===== config.mk =====
export PLATFORM = asap7
export DESIGN_NAME = mem_access_unit
export DESIGN_NICKNAME = d
export VERILOG_FILES = /design/src/rtl/mau_pkg.sv /design/src/rtl/mau_lane_align.sv /design/src/rtl/mem_access_unit.sv
export SDC_FILE = /design/constraint.sdc
export NUM_CORES = 1
export LEC_CHECK = 0
export BUFFER_PORTS_ARGS = -buffer_cell BUFx4_ASAP7_75t_R
export CAP_MARGIN = 5
export CORE_MARGIN = 1
export CORE_UTILIZATION = 60
export CORNER = TC
export CTS_CLUSTER_SIZE = 28
export DETAILED_ROUTE_END_ITERATION = 7
export GPL_TIMING_DRIVEN = 0
export PLACE_DENSITY = 0.94
export SYNTH_ARGS = -nofsm -noshare
export SYNTH_HDL_FRONTEND = slang
export SYNTH_SLANG_ARGS = --single-unit

===== constraint.sdc =====
# times in ps, capacitances in fF
create_clock -name clk -period 567 [get_ports clk]
set_input_delay 0 -clock clk [delete_from_list [all_inputs] [get_ports clk]]
set_output_delay 0 -clock clk [all_outputs]
set_load 2 [all_outputs]

===== src/rtl/mau_pkg.sv =====
// Shared types and constants for the memory access unit.
package mau_pkg;

  typedef enum logic [1:0] {
    SZ_BYTE = 2'd0,
    SZ_HALF = 2'd1,
    SZ_WORD = 2'd2
  } size_e;

  typedef enum logic [1:0] {
    IDLE  = 2'd0,
    READ  = 2'd1,
    WRITE = 2'd2,
    RESP  = 2'd3
  } state_e;

  // One byte lane at offset 0; wider masks and other offsets derive from it.
  localparam logic [31:0] LANE_MASK = 32'h0000_00FF;

  // Encoding 3 is not a real size; treat it as a full word.
  function automatic size_e norm_size(input logic [1:0] s);
    return (s == 2'd3) ? SZ_WORD : size_e'(s);
  endfunction

  // Bit mask covering the lanes touched by an access of size sz at byte offset off.
  function automatic logic [31:0] lane_mask(input size_e sz, input logic [1:0] off);
    logic [31:0] m;
    case (sz)
      SZ_BYTE: m = LANE_MASK;
      SZ_HALF: m = LANE_MASK | (LANE_MASK << 8);
      default: m = '1;
    endcase
    return m << {off, 3'b000};
  endfunction

endpackage


===== src/rtl/mau_lane_align.sv =====
// Combinational byte-lane steering: store merge (read-modify-write) and
// load extract with sign/zero extension. Little-endian lanes.
module mau_lane_align
  import mau_pkg::*;
(
  input  logic [31:0] old_word_i,
  input  logic [31:0] data_i,
  input  size_e       size_i,
  input  logic [1:0]  off_i,
  input  logic        unsigned_i,
  output logic [31:0] merged_o,
  output logic [31:0] extracted_o
);

  logic [31:0] mask;
  logic [31:0] data_sh;
  logic [31:0] word_sh;

  assign mask    = lane_mask(size_i, off_i);
  assign data_sh = data_i << {off_i, 3'b000};
  assign word_sh = old_word_i >> {off_i, 3'b000};

  // Replace only the addressed lanes of the old word.
  assign merged_o = (old_word_i & ~mask) | (data_sh & mask);

  // Move the addressed byte/half down to bit 0 and extend it.
  always_comb begin
    extracted_o = old_word_i;
    case (size_i)
      SZ_BYTE: extracted_o = {{24{word_sh[7] & ~unsigned_i}}, word_sh[7:0]};
      SZ_HALF: extracted_o = {{16{word_sh[15] & ~unsigned_i}}, word_sh[15:0]};
      default: extracted_o = old_word_i;
    endcase
  end

endmodule


===== src/rtl/mem_access_unit.sv =====
// Single-request load/store unit in front of a word-wide RAM with
// combinational read. Sub-word stores are done as read-modify-write.
// Optional feature macro: MAU_MISALIGN_CHECK_EN (reject misaligned half/word
// accesses with rsp_err); when undefined the offending low bits are ignored.
module mem_access_unit
  import mau_pkg::*;
#(
  parameter int ADDR_WIDTH = 10,
  parameter int DATA_WIDTH = 32
) (
  input  logic                  clk,
  input  logic                  rst,
  input  logic                  req_valid,
  output logic                  req_ready,
  input  logic                  req_we,
  input  logic [1:0]            req_size,
  input  logic                  req_unsigned,
  input  logic [ADDR_WIDTH-1:0] req_addr,
  input  logic [DATA_WIDTH-1:0] req_wdata,
  output logic                  rsp_valid,
  output logic [DATA_WIDTH-1:0] rsp_rdata,
  output logic                  rsp_err,
  output logic                  mem_read,
  output logic                  mem_write,
  output logic [ADDR_WIDTH-1:0] mem_addr,
  output logic [DATA_WIDTH-1:0] mem_wdata,
  input  logic [DATA_WIDTH-1:0] mem_rdata
);

  state_e                state_q;
  logic                  we_q;
  size_e                 size_q;
  logic                  uns_q;
  logic [1:0]            off_q;
  logic [DATA_WIDTH-1:0] wdata_q;
  logic [ADDR_WIDTH-1:0] mem_addr_q;
  logic [DATA_WIDTH-1:0] mem_wdata_q;
  logic [DATA_WIDTH-1:0] rsp_rdata_q;
  logic                  mem_read_q, mem_write_q, rsp_valid_q;
`ifdef MAU_MISALIGN_CHECK_EN
  logic                  rsp_err_q;
`endif

  size_e                 size_d;
  logic [1:0]            off_d;
  logic                  reject_d;
  logic [DATA_WIDTH-1:0] merged, extracted;

  assign size_d = norm_size(req_size);

  // Effective lane offset: low bits below the access size are dropped, so a
  // misaligned access silently becomes the aligned one when not rejected.
  always_comb begin
    off_d = 2'b00;
    case (size_d)
      SZ_BYTE: off_d = req_addr[1:0];
      SZ_HALF: off_d = {req_addr[1], 1'b0};
      default: off_d = 2'b00;
    endcase
  end

  // Misalignment decision at accept time.
`ifdef MAU_MISALIGN_CHECK_EN
  assign reject_d = ((size_d == SZ_HALF) && req_addr[0]) ||
                    ((size_d == SZ_WORD) && (req_addr[1:0] != 2'b00));
`else
  assign reject_d = 1'b0;
`endif

  mau_lane_align u_align (
    .old_word_i  (mem_rdata),
    .data_i      (wdata_q),
    .size_i      (size_q),
    .off_i       (off_q),
    .unsigned_i  (uns_q),
    .merged_o    (merged),
    .extracted_o (extracted)
  );

  // FSM with registered outputs: each strobe is set on entry to its state.
  always_ff @(posedge clk) begin
    if (rst) begin
      state_q     <= IDLE;
      we_q        <= 1'b0;
      size_q      <= SZ_BYTE;
      uns_q       <= 1'b0;
      off_q       <= 2'b00;
      wdata_q     <= '0;
      mem_addr_q  <= '0;
      mem_wdata_q <= '0;
      rsp_rdata_q <= '0;
      mem_read_q  <= 1'b0;
      mem_write_q <= 1'b0;
      rsp_valid_q <= 1'b0;
`ifdef MAU_MISALIGN_CHECK_EN
      rsp_err_q   <= 1'b0;
`endif
    end else begin
      mem_read_q  <= 1'b0;
      mem_write_q <= 1'b0;
      rsp_valid_q <= 1'b0;
      case (state_q)
        IDLE: begin
          if (req_valid) begin
            we_q        <= req_we;
            size_q      <= size_d;
            uns_q       <= req_unsigned;
            off_q       <= off_d;
            wdata_q     <= req_wdata;
            mem_addr_q  <= {req_addr[ADDR_WIDTH-1:2], 2'b00};
            rsp_rdata_q <= '0;
`ifdef MAU_MISALIGN_CHECK_EN
            rsp_err_q   <= reject_d;
`endif
            if (reject_d) begin
              state_q     <= RESP;
              rsp_valid_q <= 1'b1;
            end else if (req_we && (size_d == SZ_WORD)) begin
              state_q     <= WRITE;
              mem_write_q <= 1'b1;
              mem_wdata_q <= req_wdata;
            end else begin
              state_q    <= READ;
              mem_read_q <= 1'b1;
            end
          end
        end
        READ: begin
          if (we_q) begin
            state_q     <= WRITE;
            mem_write_q <= 1'b1;
            mem_wdata_q <= merged;
          end else begin
            state_q     <= RESP;
            rsp_valid_q <= 1'b1;
            rsp_rdata_q <= extracted;
          end
        end
        WRITE: begin
          state_q     <= RESP;
          rsp_valid_q <= 1'b1;
        end
        default: state_q <= IDLE;
      endcase
    end
  end

  // Strobes are masked by rst so a reset landing in WRITE never commits.
  assign req_ready = (state_q == IDLE) && !rst;
  assign mem_read  = mem_read_q  && !rst;
  assign mem_write = mem_write_q && !rst;
  assign rsp_valid = rsp_valid_q && !rst;
  assign mem_addr  = mem_addr_q;
  assign mem_wdata = mem_wdata_q;
  assign rsp_rdata = rsp_rdata_q;
`ifdef MAU_MISALIGN_CHECK_EN
  assign rsp_err   = rsp_err_q;
`else
  assign rsp_err   = 1'b0;
`endif

endmodule


# --- Word level (Yosys, flattened, before mapping) ---
# Index checks and enable logic that the tools add are counted.
word_totals:
  word_cells: 70
  in_bits: 81
  out_inout_bits: 79
  reg_bits: 115
classes:
  n_mux: 22
  shifts: 3
  bitwise_logic: 9
  reduce_logical: 14
  eq_ne: 10
ops:
  columns: ["operator", "count"]
  rows:
  - ["$pmux W32 S2", 4]
  - ["$mux W32", 5]
  - ["$and A32 B32 Y32", 2]
  - ["$shl A32 B5 Y32", 2]
  - ["$not A32 Y32", 1]
  - ["$or A32 B32 Y32", 1]
  - ["$shr A32 B5 Y16", 1]
  - ["$ne A2 B2 Y1 const B", 4]
  - ["$eq A2 B1 Y1 const B", 3]
  - ["$eq A2 B2 Y1 const B", 3]
  - ["$logic_not A2 Y1", 3]
  - ["$mux W1", 6]
  - ["$mux W2", 3]
  - ["$pmux W2 S3", 1]
  - ["$logic_and A1 B1 Y1", 5]
  - ["$pmux W1 S2", 2]
  - ["$pmux W2 S2", 1]
  - ["$reduce_and A4 Y1", 1]
  - ["$not A1 Y1", 3]
  - ["$reduce_and A3 Y1", 1]
  - ["$reduce_or A3 Y1", 1]
  - ["$and A1 B1 Y1", 2]
  - ["$reduce_and A2 Y1", 1]
  - ["$reduce_bool A2 Y1", 1]
  - ["$logic_not A1 Y1", 1]

# --- Depth between registers and ports, before layout ---
# Gate-level depths: netlist of the first run.
depth:
  word_depth: 8
  ltp_mapped: 8
  ltp_nobuf: 5

# --- Cells and area by module ---
# A second synthesis of the first run with hierarchy kept.
hier_totals:
  cells_unflattened: 884
  hier_area_um2: 100.835
modules_own_cells:
  columns: ["module", "instances", "area_per_inst_um2", "cells_each"]
  rows:
  - ["mem_access_unit", 1, 75.437, 620]
  - ["mau_lane_align", 1, 25.398, 264]

# --- Worst setup path before layout of the first run ---
# No wires, ideal clock.
synth_timing:
  path_kind: "flip-flop to flip-flop"
  from: "reg state_q[0]"
  to: "reg rsp_rdata_q[21], in the netlist rsp_rdata[21]"
  stages_incl_launch_ff: 8
  required_time_ps: 545.5
  setup_ps: 21.5
  t_arrival_ps: 256.4
  period_less_slack_ps: 277.8
  setup_slack_ps: 289.2
  path_cell_list: "DFFHQNx1 > AND2x2 > AO21x1 > BUFx2 > NAND2x2 > BUFx2 > AOI22x1 > AOI21x1"
synth_between:
  elab_chain_len: 3
synth_rtl:
  columns: ["item", "line_no", "source"]
  rows:
  - ["start: declaration", "mem_access_unit.sv:30", "state_e state_q;"]
  - ["start signal: assignment", "mem_access_unit.sv:83", "state_q <= IDLE;"]
  - ["start signal: assignment", "mem_access_unit.sv:116", "state_q <= RESP;"]
  - ["start signal: assignment", "mem_access_unit.sv:119", "state_q <= WRITE;"]
  - ["$eq A2 B1 Y1 / $logic_not A2 Y1 (equally long branches)", "mem_access_unit.sv:102", "case (state_q)"]
  - ["$ne A2 B2 Y1 (no source line) / $reduce_bool A2 Y1 (equally long branches)", null, null]
  - ["$reduce_and A3 Y1 (no source line)", null, null]
  - ["end signal: assignment", "mem_access_unit.sv:136", "rsp_rdata_q <= extracted;"]
  - ["end: declaration", "mem_access_unit.sv:38", "logic [DATA_WIDTH-1:0] rsp_rdata_q;"]
# Parallel ways exist; a longest one is shown, timed or not.
# A chain may end at the register's enable or synchronous reset.

# --- Worst setup path in the final report of the first run ---
layout_timing:
  from: "reg state_q[0]"
  to: "reg rsp_rdata_q[26], in the netlist rsp_rdata[26]"
# Same word-level chain as after synthesis.

==> results.py, run 1 <==
metrics = {
    "drt": {
        "maxUsedRoutingLayer": "M7",
        "vias": 11100,
        "avgViaCountPerCell": 8.26,
        "wl_m3_mm": 1.89,
        "totalWireLength_mm": 3.97,
        "drt-m2-wl_um": 980,
        "ant_nets": 0,
        "post-route-drc-count": 0,
        "routedWlPerCell_um": 2.95,
        "first_pass_iters": 4,
        "wl_m4_um": 747,
        "drt_iter0_drc": 357,
    },
    "placed_design": {
        "io_buffers": 155,
        "place_congestion": 0.652,
        "dpl.hpwl_mm": 2.04,
        "place_inst": 1041,
    },
    "logic_synthesis": {
        "ys_seq_area_share_pct": 34.4,
        "yosys_warnings": 1,
        "synth-seq-cells": 115,
        "synth_area_um2": 97.4,
        "synth.avg_cell_area_um2": 0.123,
        "synthFlopType": "DFFHQNx1",
        "syn-instance-count": 792,
        "ys_async_sr_fraction_pct": 0,
        "synth_cell_types": 29,
    },
    "timing": {
        "rsz0062_at_grt": "false",
        "tns_ps": 0,
        "fmax_mhz": 2780,
        "worstMarginPinSlew_ps": 85.5,
        "hold_violations": 0,
        "period_needed_ps": 360,
        "min_period_over_period_pct": 63.5,
        "slew_viol_final": 0,
        "skew_ps": 6.72,
        "setup_viol": 0,
        "max_slew_margin_pct": 73.3,
    },
    "cells_and_area": {
        "n_antenna_cell": 0,
        "drive_above_1_share_pct": 59.9,
        "finalNetCount": 1321,
        "fin_cells": 1345,
        "areaGrowthSynthToFinish_pct": 45.7,
    },
    "min_path": {
        "hold_path_end": "mem_wdata[21]",
        "hp-class": "in -> reg",
        "min_path_cells": 4,
        "holdCritStartpoint": "req_wdata[21]",
    },
    "grt": {
        "grt_pass1_vias": 9598,
        "grt_use_total_pct": 19.5,
        "overflow": 0,
        "grt_first_pass_wirelength_mm": 5.15,
        "grt_max_degree": 17,
    },
    "pwr": {
        "p_leak_nw": 144,
        "ir_drop_mv": 2.45,
        "powerDensity_nw_per_um2": 6320,
    },
    "floorplan": {
        "ioPinCount": 160,
        "fp.dieW_um": 14.7,
        "die_area_um2": 217,
        "die_y_um": 14.7,
        "core_um2": 158,
        "rows": 46,
        "start_util_pct": 61.8,
    },
    "setup_path": {
        "required_ps": 640,
        "worstReg2RegStart": "state_q[0]",
        "start_kind": "register",
        "slowest_delay_ps": 79,
        "crit_chain": "INVx1 > AO21x1 > BUFx2 > NAND2x2 > BUFx2 > AOI22x1 > BUFx2 > AOI21x1 > BUFx2",
        "cp-end-kind": "register",
        "crit_slowest_cell": "DFFHQNx1",
        "r2r_slack_ps": 207,
        "arrival_ps": 433,
        "r2r_end": "rsp_rdata[26]",
        "reg2reg_depth": 9,
        "critPathKind": "reg -> reg",
        "cpMostUsedCell": "BUFx2",
        "cp_max_fo": 10,
    },
    "clock_network": {
        "clock_latency_ps": 87,
        "numCtsBuffers": 17,
        "cts_tree": "done",
        "path_clk_slew_ps": 16,
        "postCtsSetupRepairBufs": 0,
        "clk_path_buf_depth": 2,
        "cts_num_sinks": 115,
        "cts-htree-levels": 4,
        "root_buffer": "BUFx4",
    },
    "run": {
        "cap_violations": 0,
    },
    "outcome": {
        "outcome": "finished, final reports clean",
    },
}
kinds of logic after synthesis:
family / after synthesis / synth area share (%)
and+or+nand+nor: 191 / 17.8
buffers and inverters: 178 / 10.6
AOI/OAI and AO/OA: 307 / 37.1
other: 1 / 0.0449
DFF: 115 / 34.4
synthesized netlist by cell type (all sizes together) (24+ instances only):
| cell | n | area share (%) |
|---|---|---|
| AND2 | 50 | 4.5 |
| NOR2 | 24 | 2.2 |
| AOI21 | 29 | 3.5 |
| OA21 | 46 | 4.8 |
| INV | 108 | 4.9 |
| OA211 | 89 | 11 |
| AOI22 | 25 | 3.7 |
| AO21 | 51 | 4.6 |
| DFFHQN | 115 | 34 |
| NAND2 | 45 | 4.1 |
| OR2 | 34 | 3.1 |
| BUF | 70 | 5.7 |
layout make-up:
cell class                 count  area (um2)
tie                            3       0.131
clock buffer                  22        4.64
fill                         427        15.8
inverter                     108        4.72
sequential                   115        33.5
clock inverter                10        1.41
buffer                        70        5.57
multi-input combinational    498        53.5
tap                           92        2.68
timing repair buffer         427        35.6
registers in the layout, indices dropped and copies added, names as in the netlist:
signal	cells
rsp_valid_q	1
mem_write_q	1
wdata_q	32
mem_read_q	1
mem_addr	8
off_q	2
rsp_rdata	32
uns_q	1
state_q	2
size_q	2
mem_wdata	32
we_q	1
metrics by stage:
step	area [um2]	hold slack [ps]	utilization, %	setup slack (ps)	total power, mW
floorplan	97.5	6.68	-	289	0.468
global placement	116	32.6	73.6	267	0.531
detailed placement	116	32.4	73.6	264	0.533
CTS	138	-43.7	87.4	229	0.858
global route	142	-2.51	90.0	199	0.905
finish	142	2.01	90.0	207	0.896
metal layers:
metal  vias up  track usage [%]
M5          16             7.10
M4         368             7.76
M7           -            0.267
M6           6           0.0300
M2        5415             38.7
M1        3668                -
M3        1630             41.2
worst max path at each step:
stage	start	to	slack, ps	depth (start not counted)
after floorplan	state_q[0]	rsp_rdata[21]	289	7
after global placement	state_q[0]	rsp_rdata[29]	267	7
after detailed placement	state_q[0]	rsp_rdata[28]	264	7
after CTS	state_q[0]	rsp_rdata[22]	229	9
after global routing	state_q[0]	rsp_rdata[26]	199	9
final	state_q[0]	rsp_rdata[26]	207	9
placed cells by master (no fill, tap or decap):
cell type / Yosys / routed
BUFx3: 9 / 9
AOI22x1: 25 / 25
NAND2x1: 44 / 44
OAI21x1: 2 / 2
AO21x1: 51 / 51
OA21x2: 46 / 46
AOI21x1: 29 / 29
BUFx2: 58 / 331
BUFx24: 0 / 2
NOR2x1: 24 / 24
CKINVDCx5p33: 0 / 2
AND2x2: 50 / 50
OA22x2: 1 / 1
AOI221x1: 1 / 1
BUFx12f: 1 / 1
BUFx4: 0 / 156
OR2x2: 34 / 34
AO211x2: 1 / 1
AND3x1: 7 / 7
BUFx10: 0 / 17
BUFx6f: 2 / 2
BUFx4f: 0 / 1
NAND3x1: 8 / 8
NAND2x2: 1 / 1
AO221x1: 22 / 22
TIELOx1: 1 / 3
INVx5: 0 / 5
INVx6: 0 / 1
DFFHQNx1: 115 / 115
AO32x1: 18 / 18
INVx1: 108 / 108
AOI211x1: 8 / 8
INVx3: 0 / 2
OAI22x1: 14 / 14
OR4x1: 2 / 2
OR3x1: 21 / 21
OA211x2: 89 / 89
repair_timing:
action                    4_1_cts  5_1_grt
hold endpoints to repair      113       30
resized for setup               0        0
hold buffers                  215       57
critical path, delay by kind of cell, from the launching register on:
family	cells	cell delay [ps]
flops	1	79
buf+inv	5	166
compound gates	3	59
simple gates	1	34
power breakdown:
group          internal [mW]  switching (mW)  leakage [nW]  total, mW
Clock                  0.181           0.126          8.21      0.307
Combinational          0.149           0.144           110      0.293
Sequential             0.279          0.0172          25.7      0.296
Total                  0.609           0.287           144      0.896
No activity file was read; power rests on OpenSTA's default activity.
==> run 2: changes to the inputs <==
--- a/config.mk
+++ b/config.mk
@@ -8,12 +8,12 @@
 export BUFFER_PORTS_ARGS = -buffer_cell BUFx4_ASAP7_75t_R
 export CAP_MARGIN = 5
 export CORE_MARGIN = 1
-export CORE_UTILIZATION = 60
+export CORE_UTILIZATION = 51
 export CORNER = TC
 export CTS_CLUSTER_SIZE = 28
 export DETAILED_ROUTE_END_ITERATION = 7
 export GPL_TIMING_DRIVEN = 0
-export PLACE_DENSITY = 0.94
+export PLACE_DENSITY = 0.86
 export SYNTH_ARGS = -nofsm -noshare
 export SYNTH_HDL_FRONTEND = slang
 export SYNTH_SLANG_ARGS = --single-unit
==> constraint.sdc (replaced) <==
# times in ps, capacitances in fF
create_clock -name clk -period 320 [get_ports clk]
set_input_delay 0 -clock clk [delete_from_list [all_inputs] [get_ports clk]]
set_output_delay 0 -clock clk [all_outputs]
set_load 2 [all_outputs]
==> run 2 against run 1 <==
First-iteration DRC count decreased by 6.4%; die area increased by 15%; routed wire length decreased by 16%; global-route usage decreased by 4.1 points; non-clock buffer count decreased by 22; fmax increased by 13%; core utilization decreased by 14 points; combinational power increased by 69%; largest power group unchanged; highest routed layer is now M6.
==> results.py, run 2 (synthesized netlist as in run 1, its figures left out) <==
metrics = {
    "floorplan": {
        "rows": 50,
        "die_area_um2": 250,
        "ioPinCount": 160,
        "start_util_pct": 52.4,
        "fp.dieW_um": 15.8,
        "core_um2": 186,
        "die_y_um": 15.8,
    },
    "cells_and_area": {
        "drive_above_1_share_pct": 59.3,
        "nFillCells": 755,
        "utilization_pct": 76.0,
        "areaGrowthSynthToFinish_pct": 45.1,
        "layout_commonest_cell": "BUFx2",
        "fin_cells": 1331,
        "finalNetCount": 1299,
        "n_antenna_cell": 0,
        "layout_common_cells": "309 x BUFx2, 156 x BUFx4, 114 x DFFHQNx1",
    },
    "timing": {
        "min_period_over_period_pct": 99.1,
        "period_needed_ps": 317,
        "setup_viol": 0,
        "max_slew_margin_pct": 72.2,
        "rsz0062_at_grt": "false",
        "worstMarginPinSlew_ps": 88.9,
        "skew_ps": 6.83,
        "slew_viol_final": 0,
        "tns_ps": 0,
        "fmax_mhz": 3150,
        "hold_violations": 0,
    },
    "pwr": {
        "powerDensity_nw_per_um2": 11700,
        "p_leak_nw": 143,
        "ir_drop_mv": 4.88,
    },
    "placed_design": {
        "place_inst": 1049,
        "io_buffers": 155,
        "dpl.hpwl_mm": 2.07,
        "place_congestion": 0.658,
    },
    "grt": {
        "busiest_layer": "M2",
        "grt_max_degree": 17,
        "grt_use_total_pct": 15.4,
        "overflow": 0,
        "use_m3_pct": 31.3,
        "grt_pass1_vias": 8939,
        "m2_usage_pct": 32.4,
        "grt_first_pass_wirelength_mm": 4.77,
        "use_m4_pct": 6.19,
    },
    "setup_path": {
        "required_ps": 388,
        "crit_slowest_cell": "DFFHQNx2",
        "arrival_ps": 385,
        "cp-end-kind": "register",
        "crit_chain": "INVx1 > AND3x1 > AND2x2 > BUFx2 > AOI22x1 > BUFx2 > OAI22x1",
        "critPathTopFamily": "buffers and inverters",
        "slowest_delay_ps": 76,
        "critPathKind": "reg -> reg",
        "cpMostUsedCell": "BUFx2",
        "cp_max_fo": 10,
        "path_buf_inv": 3,
        "start_kind": "register",
    },
    "drt": {
        "routedWlPerCell_um": 2.49,
        "drt_iter0_drc": 334,
        "vias": 10100,
        "totalWireLength_mm": 3.32,
        "avgViaCountPerCell": 7.60,
        "first_pass_iters": 4,
        "post-route-drc-count": 0,
        "ant_nets": 0,
    },
    "clock_network": {
        "clock_latency_ps": 86,
        "cts-htree-levels": 4,
        "cts_tree": "done",
        "postCtsSetupRepairBufs": 0,
        "path_clk_slew_ps": 14,
        "root_buffer": "BUFx4",
        "numCtsBuffers": 17,
        "cts_num_sinks": 115,
        "clk_path_buf_depth": 2,
    },
    "run": {
        "cap_violations": 0,
    },
    "min_path": {
        "hp-class": "in -> reg",
    },
    "outcome": {
        "outcome": "finished, final reports clean",
    },
}
[run 2: changes by cell type in the layout (fill, tap and decap cells not counted), sizes merged]
cell	before	now
BUF	519	502
CKINVDC	2	0
INV	116	113
[run 2: worst paths after layout]
check	cells past startpoint	start	slack (ps)	endpoint
setup / recovery	7	state_q[0]	3	rsp_rdata[14]
hold / removal	6	mem_rdata[21]	2	rsp_rdata[21]
setup reg to reg	7	state_q[0]	3	rsp_rdata[14]
hold reg to reg	2	rsp_rdata[1]	67	rsp_rdata[1]
[run 2: report_power, final]
| part | switching [mW] | internal, mW |
|---|---|---|
| Sequential | 0.0275 | 0.495 |
| Combinational | 0.237 | 0.259 |
| Clock | 0.201 | 0.429 |
[run 2: what timing repair did]
item | in CTS | in global routing
endpoints found under the hold margin | 112 | 30
setup endpoints to repair | 0 | 10
hold buffers | 219 | 31
resized for setup | 0 | 2
[run 2: layer usage]
metal,up-vias,routed length [um]
M7,-,0
M6,0,3
M5,4,193
M4,221,528
M3,1142,1610
M2,5126,981
M1,3624,-
[run 2: cell type report]
cell class / instances / area [um2] / area share, %
plain buffers: 70 / 5.60 / 3.96
flip-flops and latches: 115 / 33.5 / 23.8
inverters: 108 / 4.72 / 3.34
repair buffers: 405 / 34.0 / 24.1
multi-input cells: 498 / 53.5 / 37.9
tie cells: 3 / 0.131 / 0.0929
clock inverters: 5 / 0.423 / 0.299
well taps: 100 / 2.92 / 2.06
clock buffers: 27 / 6.36 / 4.50
[run 2: tightest hold or removal path: cells and delay by family]
family / cells / cell delay (ps)
AOI/OAI and AO/OA: 2 / 21
buffers and inverters: 4 / 79
[run 2: metrics by stage]
step           setup slack [ps]  total power, mW  area, um2  hold slack, ps
2_1_floorplan              42.2            0.828       97.5            6.68
3_3_place_gp               16.6            0.943        116            32.3
3_5_place_dp               15.2            0.946        116            32.1
4_1_cts                    9.08             1.62        139           -50.7
5_1_grt                  0.0612             1.67        141           0.132
6_report                   2.74             1.65        141            2.26
==> run 3: changes to the inputs <==
--- a/config.mk
+++ b/config.mk
@@ -8,12 +8,13 @@
 export BUFFER_PORTS_ARGS = -buffer_cell BUFx4_ASAP7_75t_R
 export CAP_MARGIN = 5
 export CORE_MARGIN = 1
-export CORE_UTILIZATION = 51
+export CORE_UTILIZATION = 39
 export CORNER = TC
 export CTS_CLUSTER_SIZE = 28
 export DETAILED_ROUTE_END_ITERATION = 7
 export GPL_TIMING_DRIVEN = 0
-export PLACE_DENSITY = 0.86
+export PLACE_DENSITY = 0.71
+export RECOVER_POWER = 25
 export SYNTH_ARGS = -nofsm -noshare
 export SYNTH_HDL_FRONTEND = slang
 export SYNTH_SLANG_ARGS = --single-unit
==> run 3 against run 2 <==
Sequential power about the same; cell area grew 1.0%; power shrank 0.21%; worst hold slack better by 1.0 ps; sequential share of layout area is 0.24 points lower; core utilization is 18 points lower.
==> results.py, run 3 (synthesized netlist as in run 1, its figures left out) <==
metrics = {
    "pwr": {
        "p_leak_nw": 144,
        "ir_drop_mv": 4.01,
        "powerDensity_nw_per_um2": 11500,
        "total_power_mw": 1.64,
    },
    "drt": {
        "first_pass_iters": 6,
        "ant_nets": 0,
        "drt-m2-wl_mm": 1.17,
        "drt_iter0_drc": 302,
        "post-route-drc-count": 0,
        "routedWlPerCell_um": 2.31,
        "avgViaCountPerCell": 7.14,
        "wl_m3_mm": 1.51,
        "vias": 9710,
        "wl_m4_um": 347,
        "totalWireLength_mm": 3.15,
    },
    "grt": {
        "grt_max_degree": 17,
        "grt_pass1_vias": 8695,
        "grt_first_pass_wirelength_mm": 4.65,
        "overflow": 0,
        "grt_use_total_pct": 11.6,
    },
    "timing": {
        "hold_violations": 0,
        "setup_viol": 0,
        "worstMarginPinSlew_ps": 84.3,
        "fmax_mhz": 3160,
        "period_needed_ps": 316,
        "slew_viol_final": 0,
        "setup_ws_ps": 3.59,
        "max_slew_margin_pct": 73.7,
        "tns_ps": 0,
        "skew_ps": 5.26,
        "min_period_over_period_pct": 98.9,
        "rsz0062_at_grt": "false",
    },
    "floorplan": {
        "fp.dieW_um": 17.8,
        "start_util_pct": 39.4,
        "ioPinCount": 160,
        "core_um2": 247,
        "die_area_um2": 317,
        "die_y_um": 17.8,
        "rows": 58,
    },
    "setup_path": {
        "r2r_slack_ps": 4,
        "cp-end-kind": "register",
        "cp_max_fo": 10,
        "critPathKind": "reg -> reg",
        "path_depth": 7,
        "reg2reg_depth": 7,
        "slowest_delay_ps": 76,
        "r2r_end": "rsp_rdata[30]",
        "arrival_ps": 385,
        "crit_chain": "AND2x2 > AO21x1 > BUFx2 > NAND2x2 > BUFx2 > AOI22x1 > AOI21x1",
        "required_ps": 388,
        "start_kind": "register",
        "path_buf_inv": 2,
        "crit_slowest_cell": "DFFHQNx2",
        "cpMostUsedCell": "BUFx2",
        "critPathTopFamily": "buffers and inverters",
        "worstReg2RegStart": "state_q[0]",
    },
    "min_path": {
        "min_path_cells": 6,
        "holdCritStartpoint": "mem_rdata[21]",
        "hold_path_end": "rsp_rdata[21]",
        "hp-class": "in -> reg",
    },
    "clock_network": {
        "cts-htree-levels": 4,
        "path_clk_slew_ps": 14,
        "root_buffer": "BUFx4",
        "clk_path_buf_depth": 2,
        "cts_tree": "done",
        "cts_num_sinks": 115,
        "clock_latency_ps": 85,
        "numCtsBuffers": 17,
    },
    "placed_design": {
        "place_congestion": 0.609,
        "place_ws_ps": 12.4,
        "dpl.hpwl_mm": 2.21,
        "io_buffers": 155,
    },
    "run": {
        "cap_violations": 0,
    },
    "outcome": {
        "outcome": "finished, final reports clean",
    },
    "cells_and_area": {
        "n_antenna_cell": 0,
        "finalNetCount": 1312,
        "nFillCells": 1184,
        "layout_common_cells": "321 x BUFx2, 156 x BUFx4, 114 x DFFHQNx1",
        "area.sequential_um2": 33.5,
        "layout_commonest_cell": "BUFx2",
        "drive_above_1_share_pct": 59.7,
        "multi_input_area_um2": 53.5,
        "areaGrowthSynthToFinish_pct": 46.5,
    },
}
==> run 3: cell count changes in the layout (fill, tap and decap cells not counted) <==
cell and change:
BUFx4f -1, BUFx10 +1, BUFx2 +12
==> run 3: how the worst max path moves through the flow <==
stage,startpoint,to,slack (ps)
global placement,state_q[0],rsp_rdata[28],15
finish,state_q[0],rsp_rdata[30],4
detailed placement,state_q[0],rsp_rdata[28],12
floorplan,state_q[0],rsp_rdata[21],42
CTS,state_q[0],rsp_rdata[13],5
global route,state_q[0],rsp_rdata[30],0.4
==> run 3: what timing repair did <==
| action | CTS | global route |
|---|---|---|
| gates resized for setup | 0 | 2 |
| setup endpoints to repair | 0 | 13 |
| endpoints found under the hold margin | 113 | 39 |
| setup buffers | 0 | 0 |
| hold buffers | 220 | 43 |
==> run 3: area by class of cell <==
class	instances	area share, %
multi-input combinational	498	37.5
timing repair buffer	418	24.5
sequential	115	23.5
clock buffer	26	4.47
buffer	70	3.92
inverter	108	3.31
tap	116	2.37
clock inverter	5	0.296
tie	3	0.0920
==> run 3: stage by stage <==
step / util (%) / hold slack [ps] / std cells / area [um2]
floorplan: - / 6.68 / 794 / 97.5
global placement: 47.2 / 32.3 / 1065 / 117
detailed placement: 47.2 / 32.0 / 1065 / 117
CTS: 56.5 / -33.0 / 1316 / 140
global route: 57.8 / 0.916 / 1359 / 143
finish: 57.8 / 3.29 / 1359 / 143
==> run 3: routing by layer <==
layer	vias to the layer above	GRT usage, %	part of all wire [%]
M7	-	0	0
M6	0	0	0
M5	0	3.28	3.7
M4	142	3.78	11
M3	762	23.4	48
M2	5157	26.4	37
M1	3649	-	-
==> run 3: power by group <==
group	leakage (nW)	internal [mW]	total, mW	switching [mW]
combinational	108	0.260	0.490	0.230
sequential	25.7	0.495	0.521	0.0262
clock	10.3	0.433	0.633	0.200
total	144	1.19	1.64	0.456
==> run 3: worst reg2reg max path, stage delays in order (launching register included) <==
cell and delay (ps):
DFFHQNx2 76, AND2x2 35, AO21x1 23, BUFx2 30, NAND2x2 34, BUFx2 60, AOI22x1 25, AOI21x1 16
